[config.mk]
export PLATFORM = ihp-sg13g2
export DESIGN_NAME = ahb_bus_arbiter
export DESIGN_NICKNAME = d
export VERILOG_FILES = /design/src/rtl/integration_pkg.sv /design/src/rtl/ahb_arb_picker.sv /design/src/rtl/ahb_bus_arbiter.sv
export SDC_FILE = /design/constraint.sdc
export NUM_CORES = 1
export LEC_CHECK = 0
export BUFFER_PORTS_ARGS = -buffer_cell sg13g2_buf_2
export CORE_AREA = 30 30 93 96
export CTS_CLUSTER_DIAMETER = 100
export DETAILED_ROUTE_END_ITERATION = 10
export DIE_AREA = 0 0 123 126
export PLACE_DENSITY = 0.79
export SYNTH_ARGS = -nofsm -noshare
export SYNTH_HDL_FRONTEND = slang
export SYNTH_SLANG_ARGS = --single-unit
[constraint.sdc]
create_clock -name hclk -period 3.55 [get_ports hclk]
set_clock_uncertainty 0.1 [all_clocks]
set_input_delay 0.1775 -clock hclk [delete_from_list [all_inputs] [get_ports hclk]]
set_output_delay 0.1775 -clock hclk [all_outputs]
set_load 0.01 [all_outputs]
[src/rtl/integration_pkg.sv]
// Shared AHB encodings and helpers for the integration fabric.
// Pure declarations; no timing or flow control of its own.
package integration_pkg;

  typedef enum logic [1:0] {
    HTRANS_IDLE   = 2'b00,
    HTRANS_BUSY   = 2'b01,
    HTRANS_NONSEQ = 2'b10,
    HTRANS_SEQ    = 2'b11
  } htrans_t;

  typedef enum logic [2:0] {
    HBURST_SINGLE = 3'd0,
    HBURST_INCR   = 3'd1,
    HBURST_WRAP4  = 3'd2,
    HBURST_INCR4  = 3'd3,
    HBURST_WRAP8  = 3'd4,
    HBURST_INCR8  = 3'd5,
    HBURST_WRAP16 = 3'd6,
    HBURST_INCR16 = 3'd7
  } hburst_t;

  typedef enum logic [1:0] {
    HRESP_OKAY  = 2'b00,
    HRESP_ERROR = 2'b01,
    HRESP_RETRY = 2'b10,
    HRESP_SPLIT = 2'b11
  } hresp_t;

  typedef enum logic {
    ARB_FIXED       = 1'b0,
    ARB_ROUND_ROBIN = 1'b1
  } arb_mode_t;

  typedef enum logic [1:0] {
    ST_ARB    = 2'd0,
    ST_BURST  = 2'd1,
    ST_LOCKED = 2'd2
  } arb_state_t;

  localparam int BURST_CNT_W = 5;

  // Undefined-length INCR counts as a single beat: it is never protected.
  function automatic logic [BURST_CNT_W-1:0] burst_beats(hburst_t b);
    logic [BURST_CNT_W-1:0] beats;
    case (b)
      HBURST_WRAP4,  HBURST_INCR4:  beats = 5'd4;
      HBURST_WRAP8,  HBURST_INCR8:  beats = 5'd8;
      HBURST_WRAP16, HBURST_INCR16: beats = 5'd16;
      default:                      beats = 5'd1;
    endcase
    return beats;
  endfunction

endpackage

[src/rtl/ahb_arb_picker.sv]
// Rotating-base priority picker: first request strictly after base wins.
// Purely combinational, zero latency; no backpressure.
module ahb_arb_picker
  import integration_pkg::*;
#(
  parameter int NUM_MASTERS = 4,
  parameter int MASTER_W    = 2
) (
  input  logic [NUM_MASTERS-1:0] req,
  input  logic [MASTER_W-1:0]    base,
  output logic [NUM_MASTERS-1:0] gnt,
  output logic                   vld
);

  int idx;

  // Scan base+1 .. base+NUM_MASTERS, wrapping; base = NUM_MASTERS-1 gives fixed priority.
  always_comb begin
    gnt = '0;
    vld = 1'b0;
    idx = 0;
    for (int i = 1; i <= NUM_MASTERS; i++) begin
      idx = int'(base) + i;
      if (idx >= NUM_MASTERS) idx = idx - NUM_MASTERS;
      if (!vld && req[idx]) begin
        gnt[idx] = 1'b1;
        vld      = 1'b1;
      end
    end
  end

endmodule

[src/rtl/ahb_bus_arbiter.sv]
// AHB arbiter: registered one-hot grant, burst/lock protection, RETRY/SPLIT masking.
// Request to grant 1 cycle in ARB; grant to hmaster 1 hready cycle; stalls while hready=0.
module ahb_bus_arbiter
  import integration_pkg::*;
#(
  parameter int NUM_MASTERS    = 4,
  parameter int MASTER_W       = (NUM_MASTERS > 1) ? $clog2(NUM_MASTERS) : 1,
  parameter int ARB_MODE       = 0,
  parameter int DEFAULT_MASTER = 0
) (
  input  logic                   hclk,
  input  logic                   hreset,
  input  logic [NUM_MASTERS-1:0] hbusreq,
  input  logic [NUM_MASTERS-1:0] hlock,
  input  logic [1:0]             htrans,
  input  logic [2:0]             hburst,
  input  logic                   hready,
  input  logic [1:0]             hresp,
  input  logic [NUM_MASTERS-1:0] hsplit,
  output logic [NUM_MASTERS-1:0] hgrant,
  output logic [MASTER_W-1:0]    hmaster,
  output logic                   hmastlock
);

  localparam logic [NUM_MASTERS-1:0] DEF_GNT    = NUM_MASTERS'(1) << DEFAULT_MASTER;
  localparam logic [MASTER_W-1:0]    DEF_IDX    = MASTER_W'(DEFAULT_MASTER);
  localparam logic [MASTER_W-1:0]    FIXED_BASE = MASTER_W'(NUM_MASTERS - 1);
  localparam bit                     RR_MODE    = (ARB_MODE == int'(ARB_ROUND_ROBIN));

  arb_state_t               state, state_nxt;
  logic [BURST_CNT_W-1:0]   burst_rem, burst_rem_nxt;
  logic [NUM_MASTERS-1:0]   split_mask, split_mask_nxt, split_set;
  logic [MASTER_W-1:0]      rr_ptr;
  logic [MASTER_W-1:0]      gidx, win_idx, pick_base;
  logic [NUM_MASTERS-1:0]   req, pick_gnt, win_gnt;
  logic                     pick_vld;
  logic                     resp_abort, resp_first, lock_hold, burst_active, rearb;
  htrans_t                  trans;
  hresp_t                   resp;

  assign trans = htrans_t'(htrans);
  assign resp  = hresp_t'(hresp);

  // RETRY/SPLIT spans two cycles: hready=0 first, hready=1 second.
  assign resp_abort = (resp == HRESP_RETRY) || (resp == HRESP_SPLIT);
  assign resp_first = resp_abort && !hready;

  always_comb begin
    gidx = '0;
    for (int i = 0; i < NUM_MASTERS; i++)
      if (hgrant[i]) gidx = MASTER_W'(i);
  end

  always_comb begin
    burst_rem_nxt = burst_rem;
    if (resp_first) begin
      burst_rem_nxt = '0;
    end else if (hready) begin
      case (trans)
        HTRANS_NONSEQ: burst_rem_nxt = burst_beats(hburst_t'(hburst)) - 5'd1;
        HTRANS_SEQ:    if (burst_rem != '0) burst_rem_nxt = burst_rem - 5'd1;
        default:       ;
      endcase
    end
  end

  // A SPLIT against the default master cannot park it, so it degrades to RETRY.
  always_comb begin
    split_set = '0;
    if (resp_first && resp == HRESP_SPLIT && hmaster != DEF_IDX)
      split_set[hmaster] = 1'b1;
  end

  assign split_mask_nxt = (split_mask & ~hsplit) | split_set;

  assign lock_hold    = hlock[gidx] && !split_mask[gidx];
  assign burst_active = (burst_rem_nxt != '0);

  always_comb begin
    state_nxt = ST_ARB;
    if (!resp_abort) begin
      case (state)
        ST_LOCKED: state_nxt = lock_hold ? ST_LOCKED : (burst_active ? ST_BURST : ST_ARB);
        default:   state_nxt = lock_hold ? ST_LOCKED : (burst_active ? ST_BURST : ST_ARB);
      endcase
    end
  end

  assign req       = hbusreq & ~split_mask;
  assign pick_base = RR_MODE ? rr_ptr : FIXED_BASE;

  ahb_arb_picker #(
    .NUM_MASTERS (NUM_MASTERS),
    .MASTER_W    (MASTER_W)
  ) u_picker (
    .req  (req),
    .base (pick_base),
    .gnt  (pick_gnt),
    .vld  (pick_vld)
  );

  assign win_gnt = pick_vld ? pick_gnt : DEF_GNT;
  assign rearb   = hready && (state_nxt == ST_ARB);

  always_comb begin
    win_idx = '0;
    for (int i = 0; i < NUM_MASTERS; i++)
      if (win_gnt[i]) win_idx = MASTER_W'(i);
  end

  always_ff @(posedge hclk or negedge hreset) begin
    if (!hreset) begin
      state      <= ST_ARB;
      burst_rem  <= '0;
      split_mask <= '0;
      rr_ptr     <= DEF_IDX;
      hgrant     <= DEF_GNT;
      hmaster    <= DEF_IDX;
      hmastlock  <= 1'b0;
    end else begin
      state      <= state_nxt;
      burst_rem  <= burst_rem_nxt;
      split_mask <= split_mask_nxt;
      if (hready) begin
        hmaster   <= gidx;
        hmastlock <= hlock[gidx];
      end
      if (rearb && win_gnt != hgrant) begin
        hgrant <= win_gnt;
        rr_ptr <= win_idx;
      end
    end
  end

endmodule
==> results of run 1 <==
worst max-delay path, delay by kind of cell, from the launching register on:
kind                   cells  cell delay [ns]
AOI/OAI and AO/OA          2             0.35
buffers and inverters      1             0.14
DFF                        1             0.19
muxes                      1             0.21
and+or+nand+nor            4             0.41
area by class of cell:
type                    count  area share (%)
clock buffers               5            2.12
inverters                  11            2.79
multi-input cells          95            44.7
flip-flops and latches     16            36.5
repair buffers             33            13.9
sequential cells by signal, summed over array words and instances, names as in the netlist:
register and cells:
hgrant 4, hmaster 2, split_mask 4, burst_rem 5, hmastlock 1
kinds of logic (layout without fill, tap and decap cells):
logic type | Yosys count | count (layout) | synth area share (%)
AND/OR/NAND/NOR | 59 | 59 | 28.9
AO/OA/AOI/OAI | 29 | 29 | 16.2
buffers and inverters | 13 | 49 | 5.33
multiplexers | 7 | 7 | 7.00
flip-flops | 16 | 16 | 42.6
per-stage QoR:
step	hold slack, ns	total power, uW
after detailed placement	0.191	482
after global routing	0.0405	576
after floorplan	0.130	422
after global placement	0.190	475
final	0.0576	544
after CTS	0.0522	549
routing by layer:
layer / GRT usage (%) / vias up / routed length, um
Metal3: 5.72 / 16 / 1680
Metal1: - / 512 / -
Metal5: 0 / - / 0
Metal2: 9.02 / 414 / 2120
Metal4: 0 / 0 / 74
where the power goes:
| group | total (uW) | switching (uW) | internal (uW) |
|---|---|---|---|
| Clock | 66.3 | 38.4 | 27.8 |
| Sequential | 318 | 25.1 | 293 |
| Combinational | 159 | 78.0 | 81.1 |
placed cells by master, fill, tap and decap left out, types with 2 or more instances in the layout:
master    netlist  layout
mux2_1          6       6
nand2_1         5       5
a221oi_1        4       4
and2_1          2       2
a21o_1          2       2
nand2b_1       12      12
nor3_1          8       8
o21ai_1        15      15
a21oi_1         7       7
inv_1          11      11
buf_2           0      32
nand3_1         5       5
nand3b_1        2       2
buf_1           0       5
nor2_1         11      11
dfrbpq_1       16      16
nor2b_1         7       7
final timing paths:
path	slack, ns	from	to
max reg2reg	2.03	hgrant[3]$_DFFE_PN0P_	hgrant[2]$_DFFE_PN0P_
min in group hclk	0.08	hsplit[1]	split_mask[1]$_DFF_PN0_
min	0.06	hreset	split_mask[0]$_DFF_PN0_
max	2.03	hgrant[3]$_DFFE_PN0P_	hgrant[2]$_DFFE_PN0P_
min reg2reg	0.21	split_mask[0]$_DFF_PN0_	split_mask[0]$_DFF_PN0_
max in group asynchronous	3.01	hreset	hgrant[3]$_DFFE_PN0P_
timing repair:
| action | 4_1_cts | 5_1_grt |
|---|---|---|
| gates resized for setup | 0 | 0 |
| hold buffers | 1 | 0 |
| hold endpoints to repair | 1 | 0 |
==> impl_metrics.env, run 1 <==
export IMPL_status="finished clean"
export IMPL_multi_input_area_um2=958
export IMPL_r2r_cells=8
export IMPL_dieArea_um2=15500
export IMPL_synthTopCellsByCount="dfrbpq_1 (16), o21ai_1 (15), nand2b_1 (12)"
export IMPL_num_tap_cells=0
export IMPL_synth_avg_cell_area_um2=14.8
export IMPL_synth_area_um2=1840
export IMPL_synthDistinctLibCells=26
export IMPL_grt_usage_pct=3.58
export IMPL_vdd_drop_max_v=0.00127
export IMPL_drt_wl_total_mm=3.87
export IMPL_stdcell_area_um2=2140
export IMPL_postCtsSetupRepairBufs=0
export IMPL_synthesis_nets=146
export IMPL_hold_path_class="primary input to async pin"
export IMPL_dpl_hpwl_mm=3.15
export IMPL_period_needed_ns=1.52
export IMPL_tritoncts="built"
export IMPL_initialDrtViolationCount=51
export IMPL_portBuffers=27
export IMPL_synthTopCellsByArea="dfrbpq_1 (43%), o21ai_1 (7.4%), mux2_1 (5.9%), nand2b_1 (5.9%), nor2_1 (4.3%)"
export IMPL_dp_cells=154
export IMPL_synth_main_ff_cell="dfrbpq_1"
export IMPL_drv_fanout=0
export IMPL_layout_cells_non_filler=160
export IMPL_grt_pass1_vias=939
export IMPL_regArea_um2=784
export IMPL_place_gp_congestion=0.522
export IMPL_synth_warnings=1
export IMPL_yosys_register_bits=16
export IMPL_worstMarginPinSlew_ns=0.217
export IMPL_place_area_um2=2080
export IMPL_start_util_pct=45.9
export IMPL_grt_remaining_overflow=0
export IMPL_ys_seq_area_share_pct=42.6
export IMPL_die_y_um=126
export IMPL_core_um2=4010
export IMPL_p_per_area_nw_per_um2=254
export IMPL_finalHoldViolations=0
export IMPL_critPathRequiredTime_ns=3.52
export IMPL_netlist_area_leader_share_pct=42.6
export IMPL_timing_final_crit_share_pct=42.8
export IMPL_antenna_cells=0
export IMPL_clock_tree_root_cell="buf_2"
export IMPL_boundaryPins=29
export IMPL_syn_to_final_growth_pct=16.6
export IMPL_worst_slack_ns=2.03
export IMPL_slew_headroom_pct=91.4
export IMPL_grt_pass1_wl_mm=6.08
export IMPL_post_place_ws_ns=2.06
export IMPL_vias=942
export IMPL_slowest_stage="mux2_1"
export IMPL_setup_viol=0
export IMPL_drt_pass1_iter_count=4
export IMPL_path_max_fanout=8
export IMPL_rows=17
export IMPL_dieWidth_um=123
export IMPL_rsz0062_at_grt="false"
export IMPL_layout_nets=184
export IMPL_cp_data_arrival_time_ns=1.49
export IMPL_crit_chain="buf_1, nor2_2, nand3_1, a221oi_1, nand3b_1, nor2_1, o21ai_1, mux2_1"
export IMPL_fill_cells=251
export IMPL_p_leak_uw=0.124
export IMPL_cts_sinks=16
export IMPL_slowest_delay_ns=0.21
export IMPL_cts_buffer_depth=2
export IMPL_synth_top_area_cell="dfrbpq_1"
export IMPL_ant_nets=0
export IMPL_cap_violations=0
export IMPL_vias_per_cell=5.89
export IMPL_setup_tns_ns=0
export IMPL_synthCells=124
export IMPL_drcViolationCount=0
export IMPL_slew_viol_final=0
export IMPL_h_tree_depth=2
export IMPL_grt_max_degree=9
export IMPL_startpoint_type="flip-flop"
export IMPL_cts_buffers=5
export IMPL_antenna_found_initial=0
export IMPL_layout_drive_gt1_share_pct=23.1
export IMPL_cts_clk_slew_worst_paths_ns=0.05
export IMPL_crit_type="flip-flop to flip-flop"
export IMPL_worstSetupEndpointType="flip-flop"
export IMPL_insertion_delay_ns=0.19
export IMPL_yosysMostFrequentCell="dfrbpq_1"
export IMPL_fmax_mhz=659
export IMPL_wl_per_cell_um=24.2
export IMPL_postLayoutCoreUtil_pct=53.5
Note: power is estimated with default switching activity, not from simulation.
==> inputs of run 2 (changes only) <==
==> constraint.sdc (replaced) <==
create_clock -name hclk -period 1.4 [get_ports hclk]
set_clock_uncertainty 0.1 [all_clocks]
set_input_delay 0.07 -clock hclk [delete_from_list [all_inputs] [get_ports hclk]]
set_output_delay 0.07 -clock hclk [all_outputs]
set_load 0.01 [all_outputs]
==> run 2 against run 1 <==
  * The flow now finishes with violations (setup timing)
  * Register-to-register slack got worse by 2.1 ns
  * Combinational power rose to 3.1 times the previous value
  * Sequential cell count did not move
  * Via count rose by 19%
  * Critical path type unchanged
  * Worst setup slack got worse by 2.1 ns
  * Fmax rose by 3.8%
  * Sequential share of layout area fell by 3.7 points
  * Critical path depth rose by 4
  * Non-clock buffer count rose by 25
  * Final area rose by 12%
  * Cell count rose by 16%
  * Worst hold slack got worse by 0.033 ns
==> impl_metrics.env, run 2 (synthesis results as in run 1) <==
export IMPL_status="finished, violations left"
export IMPL_violations="setup timing"
export IMPL_fmax_mhz=683
export IMPL_final_common_cell="buf_2"
export IMPL_cap_violations=0
export IMPL_wl_metal2_mm=2.30
export IMPL_start_util_pct=45.9
export IMPL_hold_path_class="primary input to flip-flop"
export IMPL_timing_final_crit_share_pct=105
export IMPL_die_y_um=126
export IMPL_boundaryPins=29
export IMPL_dieWidth_um=123
export IMPL_period_needed_ns=1.46
export IMPL_hold_ws_ns=0.0248
export IMPL_vias=1118
export IMPL_cts_buffer_depth=2
export IMPL_core_um2=4010
export IMPL_clock_tree_root_cell="buf_2"
export IMPL_grt_remaining_overflow=0
export IMPL_grt_pass1_vias=1066
export IMPL_dieArea_um2=15500
export IMPL_place_area_um2=2120
export IMPL_h_tree_depth=2
export IMPL_drcViolationCount=0
export IMPL_finalHoldViolations=0
export IMPL_largest_reg_flops=5
export IMPL_antenna_cells=0
export IMPL_num_tap_cells=0
export IMPL_tritoncts="built"
export IMPL_vias_per_cell=6.04
export IMPL_worstMarginPinSlew_ns=0.245
export IMPL_final_cell_mix="buf_2 (34), buf_1 (22), o21ai_1 (15)"
export IMPL_slew_viol_final=0
export IMPL_worstSetupEndpointType="flip-flop"
export IMPL_reg_top3="burst_rem (5), hgrant (4), split_mask (4)"
export IMPL_wl_metal3_mm=1.83
export IMPL_cts_sinks=16
export IMPL_dpl_hpwl_mm=3.32
export IMPL_worst_slack_ns=-0.0637
export IMPL_wl_per_cell_um=23.6
export IMPL_fill_cells=216
export IMPL_slew_headroom_pct=90.2
export IMPL_layout_drive_gt1_share_pct=22.7
export IMPL_critPathRequiredTime_ns=1.36
export IMPL_regMostFlops="burst_rem"
export IMPL_rows=17
export IMPL_syn_to_final_growth_pct=30.2
export IMPL_antenna_found_initial=0
export IMPL_place_gp_congestion=0.521
export IMPL_p_leak_uw=0.116
export IMPL_rsz0062_at_grt="true"
export IMPL_initialDrtViolationCount=90
export IMPL_drt_wl_total_mm=4.38
export IMPL_grt_usage_pct=3.85
export IMPL_grt_max_degree=9
export IMPL_cts_buffers=5
export IMPL_vdd_drop_max_v=0.00565
export IMPL_startpoint_type="flip-flop"
export IMPL_grt_pass1_wl_mm=6.73
export IMPL_path_max_fanout=2
export IMPL_setup_viol=5
export IMPL_cts_clk_slew_worst_paths_ns=0.05
export IMPL_insertion_delay_ns=0.17
export IMPL_stdcell_area_um2=2400
export IMPL_layout_nets=209
export IMPL_cp_data_arrival_time_ns=1.42
export IMPL_drt_pass1_iter_count=4
export IMPL_wl_metal4_um=240
export IMPL_p_per_area_nw_per_um2=610
export IMPL_crit_type="flip-flop to flip-flop"
export IMPL_ant_nets=0
export IMPL_drv_fanout=0
export IMPL_portBuffers=27
export IMPL_routed_top_layer="Metal4"
-- run 2: per-stage QoR --
step | total power [uW] | utilization (%) | setup slack [ns] | cells | TNS, ns
floorplan | 1070 | - | 0.101 | 124 | 0
global placement | 1220 | 52.9 | 0.0182 | 159 | 0
detailed placement | 1240 | 52.9 | -0.0310 | 159 | -0.0868
CTS | 1440 | 59.0 | -0.0278 | 182 | -0.0772
global route | 1540 | 59.7 | -0.159 | 185 | -0.759
finish | 1460 | 59.7 | -0.0637 | 185 | -0.259
-- run 2: routing by layer --
metal   GRT usage (%)  up-vias
Metal5              0        -
Metal4              0        0
Metal3           5.74       53
Metal2           10.2      503
Metal1              -      562
-- run 2: timing repair --
action | in CTS | in global routing
endpoints found under the setup margin | 4 | 5
pin swaps | 3 | 9
hold buffers | 7 | 0
resized for setup | 2 | 2
endpoints found under the hold margin | 5 | 0
setup buffers | 11 | 3
-- run 2: cell type report --
cell class	count	area [um^2]	area share, %
repair buffers	58	537	22.4
multi-input cells	95	965	40.3
inverters	11	59.9	2.50
flip-flops and latches	16	787	32.9
clock buffers	5	45.4	1.89
-- run 2: final timing paths --
kind	cells after the start	startpoint	end	slack [ns]
min in group asynchronous	2	hreset	split_mask[0]$_DFF_PN0_	0.33
setup / recovery	12	burst_rem[3]$_DFF_PN0_	burst_rem[1]$_DFF_PN0_	-0.06
hold reg to reg	1	split_mask[0]$_DFF_PN0_	split_mask[0]$_DFF_PN0_	0.22
max in group asynchronous	3	hreset	hgrant[3]$_DFFE_PN0P_	0.59
hold / removal	3	hresp[0]	split_mask[3]$_DFF_PN0_	0.02
setup reg to reg	12	burst_rem[3]$_DFF_PN0_	burst_rem[1]$_DFF_PN0_	-0.06
-- run 2: worst max-delay path, cell delays in order, from the launching register on --
cell and delay [ns]:
dfrbpq_2 0.19, or4_1 0.22, nand2b_1 0.12, buf_1 0.08, buf_1 0.07, buf_1 0.06
buf_1 0.06, buf_1 0.06, buf_1 0.06, buf_1 0.07, buf_1 0.06, and2_1 0.07
or3_1 0.13
-- run 2: report_power, final --
part	total, uW	internal, uW	switching, uW
clock network	162	70.5	91.1
registers	809	745	63.6
logic	491	256	235
==> inputs of run 3 (changes only) <==
--- a/config.mk
+++ b/config.mk
@@ -10,7 +10,8 @@
 export CTS_CLUSTER_DIAMETER = 100
 export DETAILED_ROUTE_END_ITERATION = 10
 export DIE_AREA = 0 0 123 126
-export PLACE_DENSITY = 0.79
+export PLACE_DENSITY = 0.76
+export SKIP_CTS_REPAIR_TIMING = 1
 export SYNTH_ARGS = -nofsm -noshare
 export SYNTH_HDL_FRONTEND = slang
 export SYNTH_SLANG_ARGS = --single-unit
==> run 3 against run 2 <==
  * The run ends with hold timing, setup timing unresolved
  * Total power fell by 2.0%
  * Sequential share of layout area up 0.82 points
  * Clock power is essentially flat
  * Fmax is 1.2% lower
  * Count of clock-buffer cells in the layout is the same
  * Critical endpoint is now hgrant[3]$_DFFE_PN0P_
==> impl_metrics.env, run 3 (synthesis results as in run 1) <==
export IMPL_reg_top3="burst_rem (5), hgrant (4), split_mask (4)"
export IMPL_tritoncts="built"
export IMPL_dp_cells=161
export IMPL_p_per_area_nw_per_um2=610
export IMPL_layout_nets=203
export IMPL_drt_wl_total_mm=4.00
export IMPL_critPathRequiredTime_ns=1.36
export IMPL_period_needed_ns=1.48
export IMPL_wl_metal3_mm=1.75
export IMPL_grt_usage_pct=3.39
export IMPL_cts_sinks=16
export IMPL_largest_reg_flops=5
export IMPL_boundaryPins=29
export IMPL_violations="hold timing, setup timing"
export IMPL_cp_data_arrival_time_ns=1.44
export IMPL_layout_cells_non_filler=179
export IMPL_dieWidth_um=123
export IMPL_initialDrtViolationCount=21
export IMPL_path_max_fanout=3
export IMPL_slew_headroom_pct=90.1
export IMPL_cap_violations=0
export IMPL_layout_drive_gt1_share_pct=24.6
export IMPL_startpoint_type="flip-flop"
export IMPL_worstMarginPinSlew_ns=0.249
export IMPL_rsz0062_at_grt="true"
export IMPL_rows=17
export IMPL_worstSetupEndpointType="flip-flop"
export IMPL_fmax_mhz=675
export IMPL_grt_pass1_wl_mm=5.97
export IMPL_setup_viol=4
export IMPL_antenna_found_initial=0
export IMPL_cts_buffer_depth=2
export IMPL_h_tree_depth=2
export IMPL_drv_fanout=0
export IMPL_vias=1006
export IMPL_slew_viol_final=0
export IMPL_wl_metal4_um=92
export IMPL_ant_nets=0
export IMPL_core_um2=4010
export IMPL_final_common_cell="buf_2"
export IMPL_fill_cells=233
export IMPL_place_gp_congestion=0.522
export IMPL_vias_per_cell=5.62
export IMPL_hold_depth=3
export IMPL_wl_per_cell_um=22.4
export IMPL_r2r_cells=10
export IMPL_dieArea_um2=15500
export IMPL_regMostFlops="burst_rem"
export IMPL_antenna_cells=0
export IMPL_dpl_hpwl_mm=3.24
export IMPL_drcViolationCount=0
export IMPL_cts_clk_slew_worst_paths_ns=0.05
export IMPL_final_cell_mix="buf_2 (33), buf_1 (18), o21ai_1 (15)"
export IMPL_wl_metal2_mm=2.17
export IMPL_worst_slack_ns=-0.0809
export IMPL_vdd_drop_max_v=0.00287
export IMPL_cts_buffers=5
export IMPL_finalHoldViolations=1
export IMPL_portBuffers=27
export IMPL_p_leak_uw=0.116
export IMPL_hold_ws_ns=-0.00220
export IMPL_grt_max_degree=9
export IMPL_timing_final_crit_share_pct=106
export IMPL_status="finished, violations left"
export IMPL_start_util_pct=45.9
export IMPL_clock_tree_root_cell="buf_2"
export IMPL_num_tap_cells=0
export IMPL_insertion_delay_ns=0.17
export IMPL_grt_remaining_overflow=0
export IMPL_syn_to_final_growth_pct=27.6
export IMPL_grt_pass1_vias=993
export IMPL_crit_type="flip-flop to flip-flop"
export IMPL_die_y_um=126
export IMPL_hold_path_class="primary input to flip-flop"
export IMPL_setup_tns_ns=-0.289
export IMPL_drt_pass1_iter_count=4
==> run 3: power breakdown <==
| part | switching, uW | internal (uW) | total, uW |
|---|---|---|---|
| registers | 61.8 | 747 | 808 |
| clock network | 94.5 | 70.6 | 165 |
| logic | 217 | 241 | 458 |
==> run 3: path summary, 6_finish.rpt <==
path	start	endpoint	slack [ns]
worst min-delay path	hresp[0]	split_mask[2]$_DFF_PN0_	-0.002
worst max register to register	burst_rem[0]$_DFF_PN0_	hgrant[3]$_DFFE_PN0P_	-0.08
worst min register to register	split_mask[0]$_DFF_PN0_	split_mask[0]$_DFF_PN0_	0.21
min in group asynchronous	hreset	hgrant[0]$_DFFE_PN1P_	0.35
worst max-delay path	burst_rem[0]$_DFF_PN0_	hgrant[3]$_DFFE_PN0P_	-0.08
max in group asynchronous	hreset	burst_rem[2]$_DFF_PN0_	0.56
==> run 3: through the flow <==
stage / area [um^2] / utilization, % / power [uW] / setup slack, ns / hold WS, ns
after floorplan: 1840 / - / 1070 / 0.101 / 0.0228
after global placement: 2130 / 53.2 / 1220 / 0.0134 / 0.0820
after detailed placement: 2130 / 53.2 / 1240 / -0.0205 / 0.0861
after CTS: 2180 / 54.3 / 1400 / -0.0458 / -0.104
after global routing: 2350 / 58.6 / 1510 / -0.181 / 0.0111
final: 2350 / 58.6 / 1430 / -0.0809 / -0.00220
==> run 3: critical path: stages, from the launching register on <==
cell      delay [ns]
dfrbpq_2        0.20
buf_1           0.08
buf_1           0.08
nor2_2          0.04
a21o_1          0.10
a221oi_1        0.19
nand3b_1        0.17
buf_1           0.11
nor3_2          0.07
o21ai_1         0.09
mux2_1          0.14
==> run 3: final cells by class <==
cell class | count | area, um^2 | share of cell area (%)
Clock buffer | 5 | 45.4 | 1.93
Multi-Input combinational cell | 95 | 969 | 41.3
Inverter | 11 | 59.9 | 2.55
Sequential cell | 16 | 791 | 33.7
Timing Repair Buffer | 52 | 483 | 20.6
==> run 3: per-layer routing <==
| layer | up-vias | part of all wire [%] | track usage [%] |
|---|---|---|---|
| Metal1 | 554 | - | - |
| Metal3 | 26 | 44 | 5.85 |
| Metal5 | - | 0 | 0 |
| Metal4 | 0 | 2.3 | 0 |
| Metal2 | 426 | 54 | 7.95 |
